==> src/rtl/vga_cell_scanner.sv <==
// VGA raster generator that also tracks game-cell coordinates incrementally, with no divider.
// Sync and data-enable go through a short delay line so they stay aligned with downstream ROM/mixer latency.
module vga_cell_scanner #(
    parameter int H_ACTIVE   = 640,
    parameter int H_FP       = 16,
    parameter int H_SYNC     = 96,
    parameter int H_BP       = 48,
    parameter int V_ACTIVE   = 480,
    parameter int V_FP       = 10,
    parameter int V_SYNC     = 2,
    parameter int V_BP       = 33,
    parameter int CELL       = 10,
    parameter int SYNC_DELAY = 2
) (
    input  logic       i_clk,
    input  logic       i_rst_n,
    input  logic       i_pix_en,
    output logic [6:0] o_game_x,
    output logic [6:0] o_game_y,
    output logic [3:0] o_grid_x,
    output logic [3:0] o_grid_y,
    output logic       o_active,
    output logic       o_hsync_n,
    output logic       o_vsync_n,
    output logic       o_de,
    output logic       o_frame_start,
    output logic       o_vblank_start
);

    localparam int H_TOTAL = H_ACTIVE + H_FP + H_SYNC + H_BP;
    localparam int V_TOTAL = V_ACTIVE + V_FP + V_SYNC + V_BP;

    localparam logic [9:0] H_LAST   = 10'(H_TOTAL - 1);
    localparam logic [9:0] V_LAST   = 10'(V_TOTAL - 1);
    localparam logic [9:0] H_ACT    = 10'(H_ACTIVE);
    localparam logic [9:0] V_ACT    = 10'(V_ACTIVE);
    localparam logic [9:0] HS_START = 10'(H_ACTIVE + H_FP);
    localparam logic [9:0] HS_END   = 10'(H_ACTIVE + H_FP + H_SYNC);
    localparam logic [9:0] VS_START = 10'(V_ACTIVE + V_FP);
    localparam logic [9:0] VS_END   = 10'(V_ACTIVE + V_FP + V_SYNC);
    localparam logic [3:0] CELL_LAST = 4'(CELL - 1);

    logic [9:0] h_q, h_d, v_q, v_d;
    logic [9:0] h_nxt, v_nxt;
    logic       h_wrap;
    logic [6:0] game_x_q, game_x_d, game_y_q, game_y_d;
    logic [3:0] grid_x_q, grid_x_d, grid_y_q, grid_y_d;
    logic       active_q, active_d;
    logic       hs_q, hs_d, vs_q, vs_d;
    logic       frame_start_q, frame_start_d;
    logic       vblank_start_q, vblank_start_d;

    // Everything is decoded from the position we are about to enter, so each output is registered.
    always_comb begin
        h_wrap = (h_q == H_LAST);
        h_nxt  = h_wrap ? 10'd0 : h_q + 10'd1;
        v_nxt  = v_q;
        if (h_wrap) begin
            v_nxt = (v_q == V_LAST) ? 10'd0 : v_q + 10'd1;
        end

        h_d            = h_q;
        v_d            = v_q;
        game_x_d       = game_x_q;
        grid_x_d       = grid_x_q;
        game_y_d       = game_y_q;
        grid_y_d       = grid_y_q;
        active_d       = active_q;
        hs_d           = hs_q;
        vs_d           = vs_q;
        frame_start_d  = frame_start_q;
        vblank_start_d = vblank_start_q;

        if (i_pix_en) begin
            h_d = h_nxt;
            v_d = v_nxt;

            if (h_nxt != 10'd0 && h_nxt < H_ACT) begin
                if (grid_x_q == CELL_LAST) begin
                    grid_x_d = 4'd0;
                    game_x_d = game_x_q + 7'd1;
                end else begin
                    grid_x_d = grid_x_q + 4'd1;
                end
            end else begin
                grid_x_d = 4'd0;
                game_x_d = 7'd0;
            end

            // Rows step only at the line wrap; blank lines park the y coordinates at zero.
            if (h_wrap) begin
                if (v_nxt != 10'd0 && v_nxt < V_ACT) begin
                    if (grid_y_q == CELL_LAST) begin
                        grid_y_d = 4'd0;
                        game_y_d = game_y_q + 7'd1;
                    end else begin
                        grid_y_d = grid_y_q + 4'd1;
                    end
                end else begin
                    grid_y_d = 4'd0;
                    game_y_d = 7'd0;
                end
            end

            active_d       = (h_nxt < H_ACT) && (v_nxt < V_ACT);
            hs_d           = !((h_nxt >= HS_START) && (h_nxt < HS_END));
            vs_d           = !((v_nxt >= VS_START) && (v_nxt < VS_END));
            frame_start_d  = (h_nxt == 10'd0) && (v_nxt == 10'd0);
            vblank_start_d = (h_nxt == 10'd0) && (v_nxt == V_ACT);
        end
    end

    // Reset parks the raster on the last pixel so the first strobe lands on (0,0).
    always_ff @(posedge i_clk or negedge i_rst_n) begin
        if (!i_rst_n) begin
            h_q            <= H_LAST;
            v_q            <= V_LAST;
            game_x_q       <= 7'd0;
            grid_x_q       <= 4'd0;
            game_y_q       <= 7'd0;
            grid_y_q       <= 4'd0;
            active_q       <= 1'b0;
            hs_q           <= 1'b1;
            vs_q           <= 1'b1;
            frame_start_q  <= 1'b0;
            vblank_start_q <= 1'b0;
        end else begin
            h_q            <= h_d;
            v_q            <= v_d;
            game_x_q       <= game_x_d;
            grid_x_q       <= grid_x_d;
            game_y_q       <= game_y_d;
            grid_y_q       <= grid_y_d;
            active_q       <= active_d;
            hs_q           <= hs_d;
            vs_q           <= vs_d;
            frame_start_q  <= frame_start_d;
            vblank_start_q <= vblank_start_d;
        end
    end

    assign o_game_x       = game_x_q;
    assign o_game_y       = game_y_q;
    assign o_grid_x       = grid_x_q;
    assign o_grid_y       = grid_y_q;
    assign o_active       = active_q;
    assign o_frame_start  = frame_start_q;
    assign o_vblank_start = vblank_start_q;

    generate
        if (SYNC_DELAY == 0) begin : g_no_delay
            assign o_hsync_n = hs_q;
            assign o_vsync_n = vs_q;
            assign o_de      = active_q;
        end else begin : g_delay
            // Each stage holds {hs_n, vs_n, de}; the blank pattern is 3'b110.
            logic [2:0] dly_q [SYNC_DELAY];
            logic [2:0] dly_d [SYNC_DELAY];

            always_comb begin
                for (int i = 0; i < SYNC_DELAY; i++) begin
                    dly_d[i] = dly_q[i];
                end
                if (i_pix_en) begin
                    dly_d[0] = {hs_q, vs_q, active_q};
                    for (int i = 1; i < SYNC_DELAY; i++) begin
                        dly_d[i] = dly_q[i-1];
                    end
                end
            end

            always_ff @(posedge i_clk or negedge i_rst_n) begin
                if (!i_rst_n) begin
                    for (int i = 0; i < SYNC_DELAY; i++) begin
                        dly_q[i] <= 3'b110;
                    end
                end else begin
                    for (int i = 0; i < SYNC_DELAY; i++) begin
                        dly_q[i] <= dly_d[i];
                    end
                end
            end

            assign o_hsync_n = dly_q[SYNC_DELAY-1][2];
            assign o_vsync_n = dly_q[SYNC_DELAY-1][1];
            assign o_de      = dly_q[SYNC_DELAY-1][0];
        end
    endgenerate

endmodule

==> config.mk <==
export PLATFORM = ihp-sg13g2
export DESIGN_NAME = vga_cell_scanner
export DESIGN_NICKNAME = d
export VERILOG_FILES = /design/src/rtl/vga_cell_scanner.sv
export SDC_FILE = /design/constraint.sdc
export NUM_CORES = 1
export LEC_CHECK = 0
export BUFFER_PORTS_ARGS = -buffer_cell sg13g2_buf_2
export CAP_MARGIN = 20
export CORE_ASPECT_RATIO = 0.9
export CORE_MARGIN = 17
export CORE_UTILIZATION = 63
export CTS_BUF_LIST = sg13g2_buf_16
export DETAILED_ROUTE_END_ITERATION = 12
export PLACE_DENSITY = 0.87
export SLEW_MARGIN = 5
export SYNTH_ARGS = -nofsm -noshare
export SYNTH_HDL_FRONTEND = slang
export SYNTH_SLANG_ARGS = --single-unit
==> constraint.sdc <==
create_clock -name i_clk -period 3.9 [get_ports i_clk]
set_clock_uncertainty 0.2 [all_clocks]
set_input_delay 0.78 -clock i_clk [delete_from_list [all_inputs] [get_ports i_clk]]
set_output_delay 0.78 -clock i_clk [all_outputs]
set_load 0.05 [all_outputs]
==> flow_metrics.tcl, run 1 <==
set metrics [dict create \
    status "completed" \
    die_h_um 120.7 \
    synth_seq_cells 53 \
    std_cell_rows 22 \
    worst_setup_path_start_kind "primary input" \
    synth-warning-count 1 \
    slew_viol_final 0 \
    ant_nets 0 \
    fin_setup_tns_ns 0 \
    final_area_mm2 0.005951 \
    gp_congestion 0.4788 \
    most-common-layout-cells "dfrbpq_1, nand2_1, o21ai_1" \
    hpwl_um 6370 \
    setup_violations 0 \
    peakVddDrop_mv 2.417 \
    instances_no_fill 376 \
    drive_gt1_share_pct 11.97 \
    total_power_mw 1.665 \
    routedWlPerCell_um 23.32 \
    grt.total_usage_pct 7.905 \
    grt_pass1_wl_um 14590 \
    wl_metal3_um 3765 \
    syn_to_final_growth_pct 13.18 \
    cts_setup_buffers 0 \
    yosysSeqAreaShare_pct 49.38 \
    netlist_area_mm2 0.005258 \
    required_ns 3.74 \
    clk_pin_slew_ns 0.02 \
    crit_fanout 8 \
    fanout_violations 0 \
    viasPerCell 6.644 \
    relSlewSlack_pct 81.61 \
    vias 2498 \
    final_nets 378 \
    syn_inst 329 \
    synth_cell_type_count 34 \
    syn_area_per_cell_um2 15.98 \
    hold_ws_ns 0.08815 \
    period_needed_ns 2.341 \
    clk_latency_ns 0.16 \
    final_common_cell "dfrbpq_1" \
    grt_max_degree 9 \
    ys.flop_type "dfrbpq_1" \
    powerDensity_mw_per_mm2 279.8 \
    wl_metal4_um 178 \
    topRoutingLayerUsed "Metal4" \
    drv_cap 0 \
    wirelength_um 8770 \
    core_mm2 0.007983 \
    synth.area.top_cells "dfrbpq_1, o21ai_1, nand2_1" \
    remaining_drc_errors 0 \
    syn-num-nets 332 \
    hp-class "register to register" \
    rsz0062_at_grt "no" \
    leakagePower_nw 172.0 \
    initial_core_util_pct 65.86 \
    antenna_found_initial 0 \
    numCtsBuffers 9 \
    critPathKind "primary input to register" \
    drtPass1Iterations 4 \
    clock_sinks 53 \
    cts.repair.resized 0 \
    clock.fmax_mhz 427.2 \
    dpl-instance-area_mm2 0.005527 \
    cts_tree "built" \
    die-area_mm2 0.01572 \
    io_pins 31 \
    worst_slack_ns 1.559 \
    dr.first_iter.drc_count 133 \
    cts_root_buf "buf_16" \
    die-width_um 130.3 \
    wl_metal2_um 4826 \
    finalHoldViolations 0 \
    post-place-ws_ns 1.424 \
    holdBufCountCts 0 \
    fin_util_pct 74.55 \
    io_buffers 30 \
    finalCritPeriodShare_pct 60.02 \
    grt_pass1_vias 2439 \
    tap_cells 0 \
    end_kind "register" \
    crit_arrival_ns 2.18 \
    synth_top_area_share_pct 49.38 \
    dp.cells 364 \
    htree_num_levels 3 \
    yosysTopAreaCell "dfrbpq_1" \
    grt.overflow.total 0 \
    clk_path_buf_depth 2 \
    worst_pin_slew_ns 0.4611 \
    diodes 0 \
]
[cell type report]
| class | count | area, um2 |
|---|---|---|
| Multi-Input combinational cell | 244 | 2429 |
| Clock buffer | 9 | 408.2 |
| Sequential cell | 53 | 2596 |
| Timing Repair Buffer | 45 | 381.0 |
| Inverter | 22 | 119.8 |
| Clock inverter | 3 | 16.33 |
| Fill cell | 315 | 2032 |
[final timing paths]
kind,start,to,slack [ns],cells after the start
max,i_pix_en,o_game_y[5],1.56,9
min,o_vblank_start,o_vblank_start,0.09,2
max reg2reg,h_q[7],o_grid_y[1],1.69,7
min reg2reg,o_vblank_start,o_vblank_start,0.09,2
max in group asynchronous,i_rst_n,v_q[6],2.29,3
min in group asynchronous,i_rst_n,o_game_y[2],0.67,1
[state kept, by name, indices dropped and copies added, names as in the netlist, 3 cells and up]
signal / cells
o_game_y: 7
v_q: 10
o_game_x: 7
g_delay.dly_q: 3
o_grid_x: 4
o_grid_y: 4
h_q: 10
[per-layer routing]
layer	vias to the layer above	GRT usage (%)
Metal1	1277	-
Metal2	1178	21.90
Metal3	43	11.39
Metal4	0	0
Metal5	-	0
[cells by family (layout without fill, tap and decap cells)]
group	count (synthesis)	in the layout	share of synthesized area, %
multiplexers	7	7	2.416
XOR/XNOR	15	15	4.141
flip-flops	53	53	49.38
AND/OR/NAND/NOR	151	151	26.33
buffers and inverters	32	79	4.417
AO/OA/AOI/OAI	71	71	13.32
[Yosys cell counts (all sizes together), types with 10 or more instances]
master / number
nand2b: 10
xnor2: 11
buf: 10
inv: 22
o21ai: 41
nand3: 18
nor4: 10
nor2: 14
a21oi: 12
and2: 10
dfrbpq: 53
nor3: 13
nand2: 45
[critical path, stage by stage]
cell      delay, ns
buf_2          0.10
nand2b_1       0.13
nor4_1         0.39
nand2_2        0.16
buf_1          0.17
buf_1          0.17
nor3_1         0.13
o21ai_1        0.08
nand2_1        0.06
[report_power, final]
group	switching (mW)	internal, mW
Sequential	0.0698	0.828
Clock	0.155	0.338
Combinational	0.172	0.102
Total	0.397	1.27
Note: power is estimated with default switching activity, not from simulation.
==> run 2, diff against run 1 <==
--- a/config.mk
+++ b/config.mk
@@ -9,10 +9,10 @@
 export CAP_MARGIN = 20
 export CORE_ASPECT_RATIO = 0.9
 export CORE_MARGIN = 17
-export CORE_UTILIZATION = 63
+export CORE_UTILIZATION = 53
 export CTS_BUF_LIST = sg13g2_buf_16
 export DETAILED_ROUTE_END_ITERATION = 12
-export PLACE_DENSITY = 0.87
+export PLACE_DENSITY = 0.78
 export SLEW_MARGIN = 5
 export SYNTH_ARGS = -nofsm -noshare
 export SYNTH_HDL_FRONTEND = slang
==> constraint.sdc (replaced) <==
create_clock -name i_clk -period 2 [get_ports i_clk]
set_clock_uncertainty 0.2 [all_clocks]
set_input_delay 0.4 -clock i_clk [delete_from_list [all_inputs] [get_ports i_clk]]
set_output_delay 0.4 -clock i_clk [all_outputs]
set_load 0.05 [all_outputs]
==> flow_metrics.tcl, run 2 (same netlist as run 1, synthesis figures left out) <==
set metrics [dict create \
    reg2regPathDepth 8 \
    most-common-layout-cells "dfrbpq_1, nand2_1, o21ai_1" \
    clock.fmax_mhz 554.1 \
    critPathSlowestCell "nor4_1" \
    core_mm2 0.009493 \
    gp_congestion 0.4834 \
    drtPass1Iterations 4 \
    fin_setup_tns_ns 0 \
    grt_pass1_wl_um 14700 \
    final_common_cell "dfrbpq_1" \
    routedWlPerCell_um 23.25 \
    path_delay_family "simple AND/OR/NAND/NOR gates" \
    die_h_um 128.5 \
    initial_core_util_pct 55.39 \
    critPathKind "register to register" \
    wirelength_um 8905 \
    powerDensity_mw_per_mm2 543.4 \
    diodes 0 \
    die-width_um 139.0 \
    hpwl_um 6641 \
    numCtsBuffers 9 \
    end_kind "register" \
    antenna_found_initial 0 \
    tap_cells 0 \
    finalCritPeriodShare_pct 90.24 \
    crit_buf_inv 2 \
    holdPathStages 2 \
    io_buffers 30 \
    std_cell_rows 24 \
    cp_cell_sequence "nor4_1, and3_1, nand2_1, a221oi_1, buf_2, buf_1, nand4_1, o21ai_1" \
    hold_ws_ns 0.08673 \
    grt.overflow.total 0 \
    fanout_violations 0 \
    clk_pin_slew_ns 0.02 \
    dr.first_iter.drc_count 151 \
    viasPerCell 6.522 \
    status "completed" \
    cts_tree "built" \
    syn_to_final_growth_pct 14.22 \
    multi_input_area_mm2 0.002429 \
    top_regs "h_q (10), v_q (10)" \
    setup_violations 0 \
    drive_gt1_share_pct 12.27 \
    relSlewSlack_pct 89.06 \
    slew_viol_final 0 \
    fillers 476 \
    use_metal3_pct 10.67 \
    wl_metal4_um 240 \
    cts_root_buf "buf_16" \
    required_ns 1.84 \
    die-area_mm2 0.01786 \
    crit_fanout 8 \
    finalHoldViolations 0 \
    worst_pin_slew_ns 0.2743 \
    grt.metal4_usage_pct 0.1355 \
    max_stage_delay_ns 0.26 \
    final_nets 385 \
    remaining_drc_errors 0 \
    clk_latency_ns 0.16 \
    hp-class "register to register" \
    grt_pass1_vias 2441 \
    rsz0062_at_grt "no" \
    clk_path_buf_depth 2 \
    crit_arrival_ns 1.64 \
    vias 2498 \
    grt.total_usage_pct 7.173 \
    clock_sinks 53 \
    use_metal2_pct 19.13 \
    wl_metal2_um 4729 \
    wl_metal3_um 3935 \
    leakagePower_nw 255.2 \
    grt.busiest_layer "Metal2" \
    drv_cap 0 \
    seq_area_mm2 0.002596 \
    peakVddDrop_mv 6.341 \
    ant_nets 0 \
    cp.depth 8 \
    grt_max_degree 9 \
    period_needed_ns 1.805 \
    io_pins 31 \
    worst_setup_path_start_kind "register" \
    htree_num_levels 3 \
]
-- run 2: changes by cell type in the layout (fill, tap and decap cells not counted) --
cell,change
buf_2,+2
buf_1,+5
-- run 2: per-stage QoR --
stage          instances  area (um2)  worst slack, ns  utilization (%)  power [mW]
3_3_place_gp         370        5572           0.2321            58.70       2.277
3_5_place_dp         370        5572           0.1420            58.70       2.299
4_1_cts              382        5997           0.1441            63.17       3.274
2_1_floorplan        329        5258           0.3228                -       2.143
5_1_grt              383        6006          0.04100            63.26       3.388
6_report             383        6006           0.1952            63.26       3.263
-- run 2: layout make-up --
| class | instances | share of cell area (%) |
|---|---|---|
| Clock buffer | 9 | 6.798 |
| Multi-Input combinational cell | 244 | 40.45 |
| Clock inverter | 3 | 0.2719 |
| Timing Repair Buffer | 52 | 7.251 |
| Inverter | 22 | 1.994 |
| Sequential cell | 53 | 43.23 |
-- run 2: final timing paths --
check | startpoint | to | slack (ns)
setup / recovery | v_q[5] | o_game_y[6] | 0.20
hold / removal | o_frame_start | o_frame_start | 0.09
setup reg to reg | v_q[5] | o_game_y[6] | 0.20
hold reg to reg | o_frame_start | o_frame_start | 0.09
max in group asynchronous | i_rst_n | h_q[1] | 0.90
min in group asynchronous | i_rst_n | o_game_x[1] | 0.28
-- run 2: worst reg2reg max path, delay by kind of cell (launching register included) --
| family | cells | stage delay, ns |
|---|---|---|
| AO/OA/AOI/OAI | 2 | 0.24 |
| buffers and inverters | 2 | 0.30 |
| flip-flops | 1 | 0.22 |
| AND/OR/NAND/NOR | 4 | 0.72 |
-- run 2: repair_timing --
item,CTS,global route
hold buffers,0,0
setup endpoints to repair,0,1
gates resized for setup,0,1
setup buffers,0,1
-- run 2: layer usage --
metal   part of all wire [%]  vias to the layer above
Metal5                     0                        -
Metal4                   2.7                        0
Metal3                    44                       55
Metal2                    53                     1145
Metal1                     -                     1298
-- run 2: report_power, final --
| group | internal, mW | switching [mW] | total, mW |
|---|---|---|---|
| clock | 0.658 | 0.311 | 0.970 |
| combinational | 0.207 | 0.347 | 0.554 |
| sequential | 1.62 | 0.124 | 1.74 |
| total | 2.48 | 0.782 | 3.26 |
==> run 3, diff against run 2 <==
--- a/config.mk
+++ b/config.mk
@@ -9,10 +9,10 @@
 export CAP_MARGIN = 20
 export CORE_ASPECT_RATIO = 0.9
 export CORE_MARGIN = 17
-export CORE_UTILIZATION = 53
+export CORE_UTILIZATION = 59
 export CTS_BUF_LIST = sg13g2_buf_16
 export DETAILED_ROUTE_END_ITERATION = 12
-export PLACE_DENSITY = 0.78
+export PLACE_DENSITY = 0.82
 export SLEW_MARGIN = 5
 export SYNTH_ARGS = -nofsm -noshare
 export SYNTH_HDL_FRONTEND = slang
==> constraint.sdc (replaced) <==
create_clock -name i_clk -period 1.84 [get_ports i_clk]
set_clock_uncertainty 0.2 [all_clocks]
set_input_delay 0.368 -clock i_clk [delete_from_list [all_inputs] [get_ports i_clk]]
set_output_delay 0.368 -clock i_clk [all_outputs]
set_load 0.05 [all_outputs]
==> flow_metrics.tcl, run 3 (same netlist as run 1, synthesis figures left out) <==
set metrics [dict create \
    status "completed" \
    numCtsBuffers 9 \
    grt_pass1_vias 2410 \
    reg2regPathDepth 7 \
    gp_congestion 0.4738 \
    fin_setup_tns_ns 0 \
    dr.first_iter.drc_count 106 \
    slew_viol_final 0 \
    critPathSlowestCell "nor4_2" \
    holdBufCountCts 0 \
    period_needed_ns 1.714 \
    cts_root_buf "buf_16" \
    hp-class "register to register" \
    remaining_drc_errors 0 \
    leakagePower_nw 197.4 \
    hpwl_um 6504 \
    cts_tree "built" \
    std_cell_rows 23 \
    finalCritPeriodShare_pct 93.17 \
    worst_pin_slew_ns 0.2398 \
    required_ns 1.67 \
    ant_nets 0 \
    powerDensity_mw_per_mm2 584.1 \
    drv_cap 0 \
    clk_latency_ns 0.16 \
    routedWlPerCell_um 21.79 \
    grt.total_usage_pct 7.360 \
    crit_fanout 6 \
    clock_sinks 53 \
    fin_util_pct 70.92 \
    relSlewSlack_pct 90.44 \
    fanout_violations 0 \
    core_mm2 0.008597 \
    vias 2530 \
    most-common-layout-cells "dfrbpq_1, nand2_1, o21ai_1" \
    end_kind "register" \
    total_power_mw 3.561 \
    grt.overflow.total 0 \
    clk_pin_slew_ns 0.02 \
    grt_max_degree 9 \
    initial_core_util_pct 61.17 \
    worst_setup_path_start_kind "register" \
    dpl-instance-area_mm2 0.005643 \
    wirelength_um 8609 \
    die-width_um 133.5 \
    holdPathStages 2 \
    viasPerCell 6.405 \
    grt_pass1_wl_um 14120 \
    crit_arrival_ns 1.55 \
    top_regs "h_q (10), v_q (10)" \
    final_area_mm2 0.006096 \
    clock.fmax_mhz 583.3 \
    antenna_found_initial 0 \
    final_common_cell "dfrbpq_1" \
    finalHoldViolations 0 \
    max_stage_delay_ns 0.23 \
    drtPass1Iterations 4 \
    htree_num_levels 3 \
    diodes 0 \
    io_pins 31 \
    peakVddDrop_mv 7.720 \
    critPathKind "register to register" \
    die_h_um 123.6 \
    setup_violations 0 \
    die-area_mm2 0.01650 \
    fillers 391 \
    tap_cells 0 \
    drive_gt1_share_pct 12.41 \
    io_buffers 30 \
    syn_to_final_growth_pct 15.94 \
    final_nets 397 \
    clk_path_buf_depth 2 \
    cp_cell_sequence "nor4_2, nand3_1, buf_1, nor2_1, xnor2_1, or4_1, o21ai_1" \
]
==> run 3: path summary, 6_finish.rpt <==
kind | startpoint | to | slack (ns)
min reg2reg | o_frame_start | o_frame_start | 0.09
max | h_q[6] | vs_q | 0.13
min in group asynchronous | i_rst_n | o_grid_y[2] | 0.23
max reg2reg | h_q[6] | vs_q | 0.13
min | o_frame_start | o_frame_start | 0.09
max in group asynchronous | i_rst_n | o_grid_x[0] | 0.76
==> run 3: what timing repair did <==
action,CTS,global route
setup endpoints to repair,0,10
endpoints found under the hold margin,0,0
gates resized for setup,0,0
setup buffers,0,4
==> run 3: layer usage <==
layer   part of all wire (%)  GRT usage, %  up-vias  routed length [um]
Metal5                 0.081             0        -                   7
Metal4                   3.0       0.05591        2                 257
Metal3                    44         11.26       69                3805
Metal2                    53         18.98     1134                4539
Metal1                     -             -     1325                   -
==> run 3: metrics by stage <==
| step | hold WS (ns) | cells | setup slack [ns] |
|---|---|---|---|
| after global routing | 0.1021 | 395 | -0.01052 |
| after floorplan | 0.06746 | 329 | 0.1948 |
| after global placement | 0.07680 | 379 | 0.1731 |
| after detailed placement | 0.08319 | 379 | 0.08637 |
| after CTS | 0.09038 | 391 | 0.08037 |
| final | 0.09064 | 395 | 0.1257 |
==> run 3: final cells by class <==
type | instances | area (um2) | area share, %
sequential | 53 | 2596 | 42.59
multi-input combinational | 244 | 2429 | 39.85
timing repair buffer | 64 | 526.2 | 8.631
clock buffer | 9 | 408.2 | 6.696
inverter | 22 | 119.8 | 1.964
clock inverter | 3 | 16.33 | 0.2679
==> run 3: power by group <==
group / internal (mW) / switching, mW / total, mW
Combinational: 0.245 / 0.408 / 0.653
Sequential: 1.76 / 0.117 / 1.87
Clock: 0.715 / 0.321 / 1.04
==> run 3: critical path, delay by kind of cell, from the launching register on <==
family | cells | cell delay [ns]
AND/OR/NAND/NOR | 4 | 0.80
buffers and inverters | 1 | 0.15
AO/OA/AOI/OAI | 1 | 0.08
flip-flops | 1 | 0.22
XOR/XNOR | 1 | 0.14
